===== config.mk =====
export PLATFORM = ihp-sg13g2
export DESIGN_NAME = fft4_in_buffer
export DESIGN_NICKNAME = d
export VERILOG_FILES = /design/src/rtl/fft_pkg.sv /design/src/rtl/fft4_in_bank.sv /design/src/rtl/fft4_in_buffer.sv
export SDC_FILE = /design/constraint.sdc
export NUM_CORES = 1
export LEC_CHECK = 0
export BUFFER_PORTS_ARGS = -buffer_cell sg13g2_buf_2
export CORE_AREA = 24 24 200 247
export CTS_BUF_LIST = sg13g2_buf_4 sg13g2_buf_8 sg13g2_buf_16
export CTS_CLUSTER_SIZE = 5
export DETAILED_ROUTE_END_ITERATION = 10
export DIE_AREA = 0 0 224 271
export GPL_ROUTABILITY_DRIVEN = 0
export PLACE_DENSITY = 0.86
export SYNTH_ARGS = -nofsm -noshare
export SYNTH_HDL_FRONTEND = slang
export SYNTH_SLANG_ARGS = --single-unit

===== constraint.sdc =====
create_clock -name clk -period 7 [get_ports clk]
set_clock_uncertainty 0.2 [all_clocks]
set_input_delay 0.7 -clock clk [delete_from_list [all_inputs] [get_ports clk]]
set_output_delay 0.7 -clock clk [all_outputs]
set_load 0.02 [all_outputs]

===== src/rtl/fft_pkg.sv =====
// Shared types and helpers for the 4-point FFT input buffer.
// Holds the complex sample type, the frame type and the 2-bit bit-reverse helper.
package fft_pkg;

    localparam int N_PTS  = 4;
    localparam int CPLX_W = 16;

    typedef struct packed {
        logic [CPLX_W-1:0] re;
        logic [CPLX_W-1:0] im;
    } cplx_t;

    typedef cplx_t frame_t [N_PTS];

    // Reverse the two bits of a slot index (0,1,2,3 -> 0,2,1,3).
    function automatic logic [1:0] bitrev2(input logic [1:0] k);
        return {k[0], k[1]};
    endfunction

endpackage


===== src/rtl/fft4_in_bank.sv =====
// One 4-entry complex register bank: a single slot is written per cycle when
// we is high; all four slots are always visible on dout.
module fft4_in_bank
    import fft_pkg::*;
(
    input  logic       clk,
    input  logic       rst,
    input  logic       we,
    input  logic [1:0] slot,
    input  cplx_t      din,
    output frame_t     dout
);

    cplx_t bank_r [N_PTS];

    // Slot storage: cleared on reset, one slot written per accepted sample.
    always_ff @(posedge clk or posedge rst) begin
        if (rst) begin
            for (int k = 0; k < N_PTS; k++) begin
                bank_r[k] <= '0;
            end
        end else if (we) begin
            bank_r[slot] <= din;
        end
    end

    assign dout = bank_r;

endmodule


===== src/rtl/fft4_in_buffer.sv =====
// Ping-pong input buffer for the 4-point FFT: gathers serial complex samples
// into 4-sample frames and presents each frame in parallel with valid/ready.
// Optional build macro FFT_IN_BITREV_EN: store samples in bit-reversed slot
// order (serial 0,1,2,3 lands in X0,X2,X1,X3); natural order otherwise.
module fft4_in_buffer
    import fft_pkg::*;
#(
    parameter int DATA_W = CPLX_W,
    parameter int CNT_W  = 8
) (
    input  logic              clk,
    input  logic              rst,
    input  logic              in_valid,
    output logic              in_ready,
    input  logic              in_sof,
    input  logic [DATA_W-1:0] in_re,
    input  logic [DATA_W-1:0] in_im,
    output logic              out_valid,
    input  logic              out_ready,
    output logic [DATA_W-1:0] X0_Real,
    output logic [DATA_W-1:0] X0_Im,
    output logic [DATA_W-1:0] X1_Real,
    output logic [DATA_W-1:0] X1_Im,
    output logic [DATA_W-1:0] X2_Real,
    output logic [DATA_W-1:0] X2_Im,
    output logic [DATA_W-1:0] X3_Real,
    output logic [DATA_W-1:0] X3_Im,
    output logic [CNT_W-1:0]  drop_cnt
);

    logic [1:0]       full_r;
    logic             wr_bank_r;
    logic             rd_bank_r;
    logic [1:0]       wr_idx_r;
    logic [CNT_W-1:0] drop_cnt_r;

    logic [1:0]       full_nxt_s;
    logic             wr_bank_nxt_s;
    logic             rd_bank_nxt_s;
    logic [1:0]       wr_idx_nxt_s;
    logic [CNT_W-1:0] drop_cnt_nxt_s;

    logic             accept_s;
    logic             release_s;
    logic             restart_s;
    logic [1:0]       slot_idx_s;
    logic [1:0]       slot_s;
    cplx_t            sample_s;
    frame_t           bank0_s;
    frame_t           bank1_s;
    frame_t           rd_frame_s;

    // Handshake: ready depends only on registered full flags, so a release
    // frees the bank for the following cycle, never the same one.
    assign in_ready  = !rst && !full_r[wr_bank_r];
    assign out_valid = full_r[rd_bank_r];
    assign accept_s  = in_valid && in_ready;
    assign release_s = out_valid && out_ready;
    assign restart_s = in_sof && (wr_idx_r != 2'd0);

    assign sample_s.re = in_re;
    assign sample_s.im = in_im;

    // Slot selection: a restarting sample always goes to position 0.
    always_comb begin
        slot_idx_s = wr_idx_r;
        if (restart_s) begin
            slot_idx_s = 2'd0;
        end else begin
            slot_idx_s = wr_idx_r;
        end
`ifdef FFT_IN_BITREV_EN
        slot_s = bitrev2(slot_idx_s);
`else
        slot_s = slot_idx_s;
`endif
    end

    // Next-state for pointers, full flags and drop counter; fill and release
    // always target different banks so both may apply in one cycle.
    always_comb begin
        full_nxt_s     = full_r;
        wr_bank_nxt_s  = wr_bank_r;
        rd_bank_nxt_s  = rd_bank_r;
        wr_idx_nxt_s   = wr_idx_r;
        drop_cnt_nxt_s = drop_cnt_r;
        if (release_s) begin
            full_nxt_s[rd_bank_r] = 1'b0;
            rd_bank_nxt_s         = ~rd_bank_r;
        end else begin
            rd_bank_nxt_s = rd_bank_r;
        end
        if (accept_s) begin
            if (restart_s) begin
                wr_idx_nxt_s = 2'd1;
                if (drop_cnt_r != {CNT_W{1'b1}}) begin
                    drop_cnt_nxt_s = drop_cnt_r + {{(CNT_W-1){1'b0}}, 1'b1};
                end else begin
                    drop_cnt_nxt_s = drop_cnt_r;
                end
            end else if (wr_idx_r == 2'd3) begin
                full_nxt_s[wr_bank_r] = 1'b1;
                wr_bank_nxt_s         = ~wr_bank_r;
                wr_idx_nxt_s          = 2'd0;
            end else begin
                wr_idx_nxt_s = wr_idx_r + 2'd1;
            end
        end else begin
            wr_idx_nxt_s = wr_idx_r;
        end
    end

    // Control state register; reset discards partial and pending frames.
    always_ff @(posedge clk or posedge rst) begin
        if (rst) begin
            full_r     <= 2'b00;
            wr_bank_r  <= 1'b0;
            rd_bank_r  <= 1'b0;
            wr_idx_r   <= 2'd0;
            drop_cnt_r <= {CNT_W{1'b0}};
        end else begin
            full_r     <= full_nxt_s;
            wr_bank_r  <= wr_bank_nxt_s;
            rd_bank_r  <= rd_bank_nxt_s;
            wr_idx_r   <= wr_idx_nxt_s;
            drop_cnt_r <= drop_cnt_nxt_s;
        end
    end

    fft4_in_bank u_bank0 (
        .clk  (clk),
        .rst  (rst),
        .we   (accept_s && (wr_bank_r == 1'b0)),
        .slot (slot_s),
        .din  (sample_s),
        .dout (bank0_s)
    );

    fft4_in_bank u_bank1 (
        .clk  (clk),
        .rst  (rst),
        .we   (accept_s && (wr_bank_r == 1'b1)),
        .slot (slot_s),
        .din  (sample_s),
        .dout (bank1_s)
    );

    // Output mux: present the bank the consumer reads next.
    always_comb begin
        if (rd_bank_r) begin
            rd_frame_s = bank1_s;
        end else begin
            rd_frame_s = bank0_s;
        end
    end

    assign X0_Real  = rd_frame_s[0].re;
    assign X0_Im    = rd_frame_s[0].im;
    assign X1_Real  = rd_frame_s[1].re;
    assign X1_Im    = rd_frame_s[1].im;
    assign X2_Real  = rd_frame_s[2].re;
    assign X2_Im    = rd_frame_s[2].im;
    assign X3_Real  = rd_frame_s[3].re;
    assign X3_Im    = rd_frame_s[3].im;
    assign drop_cnt = drop_cnt_r;

endmodule

==> results of run 1 <==
-- synth_stat cells --
library cell / number
or2_1: 2
and2_1: 2
a21o_1: 3
buf_1: 54
buf_4: 2
nand3_1: 5
nand2_1: 4
xor2_1: 1
a21oi_1: 3
mux2_1: 389
dfrbpq_1: 270
o21ai_1: 6
mux2_2: 1
nand4_1: 4
buf_8: 13
nor2_1: 5
or3_1: 1
nor2b_1: 4
nor4_1: 1
nand2b_1: 5
buf_2: 13
nor3_1: 7
nor3_2: 2
inv_1: 6
-- final cells by class --
class                           instances  area, um2  area share (%)
Clock buffer                           65       2752           10.63
Timing Repair Buffer                  270       2275           8.788
Multi-Input combinational cell        445       7604           29.37
Sequential cell                       270      13230           51.09
Inverter                                6      32.66          0.1261
-- per-stage QoR --
step           hold slack, ns  worst slack, ns
5_1_grt                0.1200            4.107
3_3_place_gp           0.1047            4.370
6_report               0.1136            4.269
3_5_place_dp           0.1096            4.301
2_1_floorplan         0.09857            1.333
4_1_cts                0.1169            4.227
-- path summary, 6_finish.rpt --
kind / startpoint / end / cells after the start
min in group asynchronous: rst / u_bank0.dout[109] / 2
hold reg to reg: u_bank0.dout[26] / u_bank0.dout[26] / 1
setup / recovery: rd_bank_r / X1_Real[10] / 6
max in group asynchronous: rst / u_bank0.dout[92] / 8
setup reg to reg: wr_bank_r / u_bank0.dout[27] / 6
hold / removal: u_bank0.dout[26] / u_bank0.dout[26] / 1
-- registers in the layout, summed over array words and instances (netlist names) --
signal and cells:
drop_cnt 8, full_r 2, rd_bank_r 1, u_bank0.dout 128, u_bank1.dout 128, wr_bank_r 1, wr_idx_r 2
-- cells by family (layout without fill, tap and decap cells) --
family          Yosys count  in the layout  synth area share, %
xor+xnor                  1              1              0.06686
flops                   270            270                60.93
mux                     390            390                32.60
compound gates           12             12               0.5516
buf+inv                  88            341                4.045
simple gates             42             42                1.805
-- critical path: cells and delay by family, from the launching register on --
kind	cells	cell delay (ns)
flip-flops	1	0.18
multiplexers	1	0.22
buffers and inverters	5	1.09
-- power by group through the flow --
stage / clock network [uW] / logic (uW) / registers, uW
finish: 1760 / 1660 / 3220
global route: 1830 / 1790 / 3280
CTS: 1770 / 1700 / 3230
detailed placement: 0 / 1680 / 3230
global placement: 0 / 1660 / 3210
floorplan: 0 / 1140 / 3180
-- per-layer routing --
layer,GRT usage [%],vias to the layer above
Metal1,-,3567
Metal4,0,2
Metal3,13.09,93
Metal2,22.91,3274
Metal5,0,-
==> metrics.md, run 1 <==
| Metric | Value |
|---|---|
| Status | complete, no violations |
| Worst VDD drop | 3476 uV |
| Finished Cell Area | 25890 um2 |
| Ys Warns | 1 |
| Post-placement cell count | 991 |
| Switch Pwr | 1529 uW |
| Drt pass-1 iters | 4 |
| Initial DRC count | 265 |
| Comb power frac | 25.0% |
| Share of layout cells above drive strength 1 | 22.92% |
| Worst-Margin Slew | 0.4909 ns |
| CP Capture Type | output pin |
| Fin nets | 1093 |
| Fin Setup TNS | 0 ns |
| Routed length on Metal3 | 17.08 mm |
| CP arrival | 1.83 ns |
| Register bit total from synthesis | 270 |
| Fin crit period | 2.731 ns |
| Mapped cell area | 21710 um2 |
| # hold bufs at CTS | 0 |
| Max Cap Viol | 0 |
| Max Fanout on Critical Path | 8 |
| Total GRT Usage | 8.717% |
| Largest net degree at the start of global routing | 9 |
| Post-layout util | 67.22% |
| First-pass GRT wire length | 60.96 mm |
| Tcrit/Tclk final | 39.02% |
| DR WL Metal4 | 642 um |
| Final hold vios | 0 |
| Post CTS Setup Buffer Count | 0 |
| # rows | 58 |
| Cell variety after synth | 24 |
| Commonest non-fill, non-tap cells in the layout | 389 x mux2_1, 270 x dfrbpq_1, 174 x buf_2 |
| Port Buffers | 174 |
| Die footprint | 60700 um2 |
| Mean area per synthesized cell | 27.04 um2 |
| Dominant cell type by area after synthesis | dfrbpq_1 |
| Sw Share | 22.99% |
| Cells after synthesis | 803 |
| Max-fanout violation count | 0 |
| WL Metal2 | 22.55 mm |
| Fin. max-slew vios | 0 |
| PostCTS Resize Cnt | 0 |
| Placed inst area | 23140 um2 |
| Cell internal pwr | 5120 uW |
| Post-synth top area share | 60.93% |
| IO Pins | 175 |
| Critical path class | reg2out |
| CTS buffer count | 63 |
| Sequential share of power | 48.5% |
| Cell mode on critical path | buf_1 |
| RSZ-0062 raised after global routing | no |
| Clock Power Share | 26.5% |
| Most common cell after layout, fill and taps aside | mux2_1 |
| Remaining DRCs | 0 |
| Crit start category | register |
| H-tree depth | 3 |
| P&R area growth vs syn | 19.26% |
| Finished Layout Cells | 1056 |
| Rel. slew slack | 80.42% |
| Filler instances | 1566 |
| Core Area | 38520 um2 |
| Register area share after synthesis | 60.93% |
| Total power | 6649 uW |
| Power per cell area | 256.8 nW/um2 |
| Root Buffer | buf_8 |
| Final setup viols | 0 |
| LEAKAGE | 1.033 uW |
| Synth area leaders | dfrbpq_1 61%, mux2_1 33%, buf_1 1.8% |
| N_taps | 0 |
| Worst path cell trace | buf_1 > buf_1 > buf_1 > buf_1 > mux2_1 > buf_2 |
| Syn Nets | 840 |
| R2R Setup Slk | 4.76 ns |
| Max Clk Rate | 366.1 MHz |
| Hold WC Path Type | reg2reg |
| Clock sink total | 270 |
| Initial core utilization | 56.36% |
| Diodes inserted | 0 |
| Global route overflow | 0 |
| Top sig layer | Metal5 |
| Die height | 271 um |
| Vias in the first global route | 7774 |
| Worst path required time | 6.10 ns |
| Clk buf depth | 3 |
| Horiz. Die Dim | 224 um |
| Post-DP HPWL | 29.69 mm |
| Via/cell ratio | 6.568 |
| CTS tree | done |
| Post-route ant nets | 0 |
| Clock latency on the worst-skew pair | 0.33 ns |
| Worst path slowest cell | buf_1 |
| Routed wire length | 40.28 mm |
| Initial antenna violation count | 0 |
| Reg clk slew, reported paths | 0.02 ns |
| Worst path max stage delay | 0.27 ns |
| Routed len/inst | 38.14 um |
| Vias | 6936 |
Power figures use the tool's default switching activity.
==> run 2, diff against run 1 <==
==> constraint.sdc (replaced) <==
create_clock -name clk -period 2.6 [get_ports clk]
set_clock_uncertainty 0.2 [all_clocks]
set_input_delay 0.26 -clock clk [delete_from_list [all_inputs] [get_ports clk]]
set_output_delay 0.26 -clock clk [all_outputs]
set_load 0.02 [all_outputs]
==> run 2 against run 1 <==
  * Combinational power increased to 2.7 times the previous value
  * Setup slack lost 3.7 ns
  * Via count rose by 2.8%
  * Global-route usage rose by 0.084 points
  * Non-clock buffer count up 54
  * Utilization rose by 2.0 points
  * Critical path depth is 2 higher
==> metrics.md, run 2 (same netlist as run 1, synthesis figures left out) <==
| Metric | Value |
|---|---|
| Routed length on Metal3 | 17.83 mm (+4.4%) |
| Max-fanout violation count | 0 (unchanged) |
| Total power | 17930 uW (+170%) |
| Hold WC Path Type | reg2reg |
| CTS tree | done |
| Worst path slowest cell | dlygate4sd3_1 |
| Port Buffers | 174 (unchanged) |
| Post-DP HPWL | 30.09 mm (+1.3%) |
| Remaining DRCs | 0 (unchanged) |
| DR WL Metal4 | 297 um (-54%) |
| Clock latency on the worst-skew pair | 0.32 ns (about the same) |
| Cell depth of the worst hold path | 1 (unchanged) |
| Power per cell area | 672.4 nW/um2 (+160%) |
| Min-delay src | u_bank0.dout[20] |
| Reg clk slew, reported paths | 0.02 ns (about the same) |
| Area of the multi-input gates | 7604 um2 (unchanged) |
| CTS buffer count | 63 (unchanged) |
| Worst-Margin Slew | 0.5546 ns (+0.06371 ns) |
| Via/cell ratio | 6.423 (-2.2%) |
| Drt pass-1 iters | 4 (unchanged) |
| Die height | 271 um (unchanged) |
| Fin. max-slew vios | 0 (unchanged) |
| Vias | 7130 (+2.8%) |
| Top sig layer | Metal4 |
| Die footprint | 60700 um2 (unchanged) |
| Worst VDD drop | 3749 uV (+7.9%) |
| # hold bufs at CTS | 35 (+35) |
| N_taps | 0 (unchanged) |
| WHS | 0.1132 ns (-0.0004310 ns) |
| LEAKAGE | 1.009 uW (-2.3%) |
| Routed len/inst | 36.67 um (-3.9%) |
| Worst path max stage delay | 0.37 ns (+0.10 ns) |
| Reg-to-Reg End | u_bank0.dout[3] |
| Worst path cell trace | dlygate4sd3_1 > buf_2 > nand2b_1 > or3_1 > nor3_1 > buf_1 > buf_1 > mux2_1 |
| RR Startpoint | wr_bank_r |
| Root Buffer | buf_8 |
| Cell mode on critical path | buf_1 |
| Total GRT Usage | 8.801% (+0.084 points) |
| Routed wire length | 40.70 mm (+1.0%) |
| Rel. slew slack | 77.88% (-2.5 points) |
| Storage cell area | 13230 um2 (unchanged) |
| H-tree depth | 3 (unchanged) |
| Crit start category | input pin |
| RSZ-0062 raised after global routing | no |
| Final setup viols | 0 (unchanged) |
| R2R depth | 6 (unchanged) |
| IO Pins | 175 (unchanged) |
| P&R area growth vs syn | 22.82% |
| Horiz. Die Dim | 224 um (unchanged) |
| Diodes inserted | 0 (unchanged) |
| Commonest non-fill, non-tap cells in the layout | 389 x mux2_1, 270 x dfrbpq_1, 188 x buf_2 |
| PostCTS Resize Cnt | 0 (unchanged) |
| Clock sink total | 270 (unchanged) |
| Most common cell after layout, fill and taps aside | mux2_1 |
| Initial DRC count | 316 (+19%) |
| CP Capture Type | register |
| Worst path required time | 2.60 ns (-3.50 ns) |
| Max Fanout on Critical Path | 8 (unchanged) |
| First-pass GRT wire length | 61.65 mm (+1.1%) |
| Fin Setup TNS | 0 ns (unchanged) |
| WL Metal2 | 22.57 mm (about the same) |
| Status | complete, no violations |
| Vias in the first global route | 8036 (+3.4%) |
| Max Clk Rate | 489.5 MHz |
| Post-route ant nets | 0 (unchanged) |
| CP top delay family | buffers and inverters |
| Largest net degree at the start of global routing | 9 (unchanged) |
| Clk buf depth | 3 (unchanged) |
| CP arrival | 2.05 ns (+0.22 ns) |
| Final hold vios | 0 (unchanged) |
| Initial core utilization | 56.36% (unchanged) |
| Initial antenna violation count | 0 (unchanged) |
| Post CTS Setup Buffer Count | 0 (unchanged) |
| Fin nets | 1147 (+4.9%) |
| Share of layout cells above drive strength 1 | 23.33% (+0.42 points) |
| Fin crit period | 2.043 ns |
| R2R Setup Slk | 0.68 ns (-4.08 ns) |
| Critical path class | in2reg |
| Tcrit/Tclk final | 78.58% |
| Worst Path Buf+Inv | 4 (-1) |
| Global route overflow | 0 (unchanged) |
| Filler instances | 1486 (-5.1%) |
| # rows | 58 (unchanged) |
| Hold Path End | u_bank0.dout[20] |
| Core Area | 38520 um2 (unchanged) |
| Max Cap Viol | 0 (unchanged) |
| Worst path depth | 8 (+2) |
| Post-layout util | 69.23% (+2.0 points) |
[run 2: changes by cell type in the layout (fill, tap and decap cells not counted), sizes merged]
| cell | before | now |
|---|---|---|
| dlygate4sd3 | 0 | 35 |
| buf | 335 | 354 |
[run 2: how the worst max path moves through the flow]
| stage | start | to | slack (ns) |
|---|---|---|---|
| finish | rst | u_bank0.dout[3] | 0.56 |
| global route | rd_bank_r | X3_Real[12] | 0.45 |
| CTS | rd_bank_r | X3_Real[12] | 0.52 |
| detailed placement | rst | u_bank1.dout[48] | 0.60 |
| global placement | rst | u_bank1.dout[37] | 0.65 |
| floorplan | rst | drop_cnt[0] | 0.75 |
[run 2: layout make-up]
type	instances	area share [%]
timing repair buffer	324	11.41
inverter	6	0.1429
sequential	270	49.61
multi-input combinational	445	28.52
clock buffer	65	10.32
[run 2: through the flow]
step           instance area (um2)  std cells  worst slack, ns
2_1_floorplan                21710        803           0.7491
3_3_place_gp                 23340       1010           0.6513
3_5_place_dp                 23340       1010           0.5982
4_1_cts                      26660       1110           0.5200
5_1_grt                      26660       1110           0.4510
6_report                     26660       1110           0.5569
[run 2: report_power, final]
group | internal, uW | total, uW | switching (uW)
combinational | 2440 | 4510 | 2070
clock | 3350 | 4730 | 1380
sequential | 8050 | 8690 | 641
[run 2: routing by layer]
layer	vias to the layer above	GRT usage [%]
Metal3	44	13.79
Metal2	3404	22.38
Metal4	0	0
Metal1	3682	-
Metal5	-	0
==> run 3, diff against run 2 <==
==> constraint.sdc (replaced) <==
create_clock -name clk -period 1.9 [get_ports clk]
set_clock_uncertainty 0.2 [all_clocks]
set_input_delay 0.19 -clock clk [delete_from_list [all_inputs] [get_ports clk]]
set_output_delay 0.19 -clock clk [all_outputs]
set_load 0.02 [all_outputs]
==> run 3 against run 2 <==
  * Sequential power increased by 37%
  * Worst hold slack got worse by 0.038 ns
  * Power increased by 38%
  * Non-clock buffer count increased by 16
==> metrics.md, run 3 (same netlist as run 1, synthesis figures left out) <==
| Metric | Value |
|---|---|
| Diodes inserted | 0 (unchanged) |
| CP Capture Type | register |
| Max Cap Viol | 0 (unchanged) |
| Clock sink total | 270 (unchanged) |
| Worst path required time | 1.90 ns (-0.70 ns) |
| Power per cell area | 917.8 nW/um2 (+36%) |
| Finished Layout Cells | 1126 (+1.4%) |
| Core Area | 38520 um2 (unchanged) |
| Fin crit period | 1.832 ns |
| Final hold vios | 0 (unchanged) |
| Total GRT Usage | 9.086% (+0.28 points) |
| Clock latency on the worst-skew pair | 0.32 ns (about the same) |
| Post CTS Setup Buffer Count | 0 (unchanged) |
| Worst path slowest cell | dlygate4sd3_1 |
| Drt pass-1 iters | 4 (unchanged) |
| Cell mode on critical path | buf_2 |
| H-tree depth | 3 (unchanged) |
| Fin. max-slew vios | 0 (unchanged) |
| Via/cell ratio | 6.465 (+0.65%) |
| Worst VDD drop | 6397 uV (+71%) |
| Worst path max stage delay | 0.37 ns (about the same) |
| RSZ-0062 raised after global routing | no |
| Fin Setup TNS | 0 ns (unchanged) |
| Post-placement cell count | 1026 (+1.6%) |
| Routed wire length | 42.15 mm (+3.6%) |
| Vias | 7280 (+2.1%) |
| First-pass GRT wire length | 63.18 mm (+2.5%) |
| Rel. slew slack | 87.75% (+9.9 points) |
| Reg clk slew, reported paths | 0.02 ns (about the same) |
| Commonest non-fill, non-tap cells in the layout | 389 x mux2_1, 270 x dfrbpq_1, 205 x buf_2 |
| P&R area growth vs syn | 23.98% |
| LEAKAGE | 0.9951 uW (-1.4%) |
| Initial antenna violation count | 0 (unchanged) |
| Crit start category | input pin |
| Root Buffer | buf_8 |
| Status | complete, no violations |
| Post-route ant nets | 0 (unchanged) |
| Final setup viols | 0 (unchanged) |
| Routed len/inst | 37.44 um (+2.1%) |
| Worst-Margin Slew | 0.3073 ns (-0.2474 ns) |
| Max Fanout on Critical Path | 8 (unchanged) |
| Largest net degree at the start of global routing | 9 (unchanged) |
| Global route overflow | 0 (unchanged) |
| CP arrival | 1.83 ns (-0.22 ns) |
| Horiz. Die Dim | 224 um (unchanged) |
| Post-DP HPWL | 30.34 mm (+0.83%) |
| Die footprint | 60700 um2 (unchanged) |
| IO Pins | 175 (unchanged) |
| Port Buffers | 174 (unchanged) |
| Worst path cell trace | dlygate4sd3_1 > buf_2 > nand2b_1 > or3_2 > nor3_1 > buf_2 > buf_4 > mux2_1 |
| CTS buffer count | 63 (unchanged) |
| # rows | 58 (unchanged) |
| Share of layout cells above drive strength 1 | 25.40% (+2.1 points) |
| Die height | 271 um (unchanged) |
| Remaining DRCs | 0 (unchanged) |
| Max-fanout violation count | 0 (unchanged) |
| Hold WC Path Type | in2reg |
| Clk buf depth | 3 (unchanged) |
| Worst Path Buf+Inv | 4 (unchanged) |
| CTS tree | done |
| Initial DRC count | 301 (-4.7%) |
| Initial core utilization | 56.36% (unchanged) |
| Critical path class | in2reg |
| CP top delay family | buffers and inverters |
| Most common cell after layout, fill and taps aside | mux2_1 |
| N_taps | 0 (unchanged) |
| Tcrit/Tclk final | 96.41% |
| Max Clk Rate | 545.9 MHz |
| Vias in the first global route | 8070 (+0.42%) |
| Fin nets | 1163 (+1.4%) |
| Total power | 24700 uW (+38%) |
[run 3: worst reg2reg max path, stage by stage (launching register included)]
cell	delay, ns
dfrbpq_1	0.25
mux2_2	0.24
or3_2	0.24
nor3_1	0.17
buf_2	0.21
buf_4	0.18
mux2_1	0.18
[run 3: area by class of cell]
type                    count  area (um2)
flip-flops and latches    270       13230
multi-input cells         445        7606
fillers                  1474       11600
clock buffers              65        2752
inverters                   6       38.10
repair buffers            340        3291
[run 3: path summary, 6_finish.rpt]
kind / startpoint / endpoint / slack, ns / cells after the start
min in group asynchronous: rst / u_bank0.dout[19] / 0.37 / 4
max: rst / u_bank0.dout[3] / 0.07 / 8
min: in_valid / drop_cnt[4] / 0.08 / 5
min reg2reg: u_bank1.dout[37] / u_bank1.dout[37] / 0.11 / 1
max reg2reg: wr_bank_r / u_bank0.dout[3] / 0.12 / 6
max in group asynchronous: rst / u_bank1.dout[123] / 0.50 / 7
[run 3: timing repair]
action,CTS,global route
gates resized for setup,0,5
endpoints found under the setup margin,0,18
hold buffers,35,0
hold endpoints to repair,266,0
[run 3: through the flow]
stage | instance area (um2) | hold WS, ns | utilization [%] | setup WS [ns]
floorplan | 21710 | 0.09857 | - | 0.1191
global placement | 23570 | 0.1077 | 61.19 | 0.1828
detailed placement | 23570 | 0.1093 | 61.21 | 0.1268
CTS | 26900 | 0.05307 | 69.84 | 0.07033
global route | 26910 | 0.1000 | 69.88 | 0.009664
finish | 26910 | 0.07545 | 69.88 | 0.06827
[run 3: routing by layer]
| layer | GRT usage (%) | wire [um] |
|---|---|---|
| Metal5 | 0 | 0 |
| Metal4 | 0.07971 | 348 |
| Metal3 | 13.42 | 17640 |
| Metal2 | 24.09 | 24170 |
[run 3: power by group]
| part | switching [uW] | internal (uW) |
|---|---|---|
| clock | 1890 | 4590 |
| combinational | 2930 | 3390 |
| sequential | 898 | 11000 |
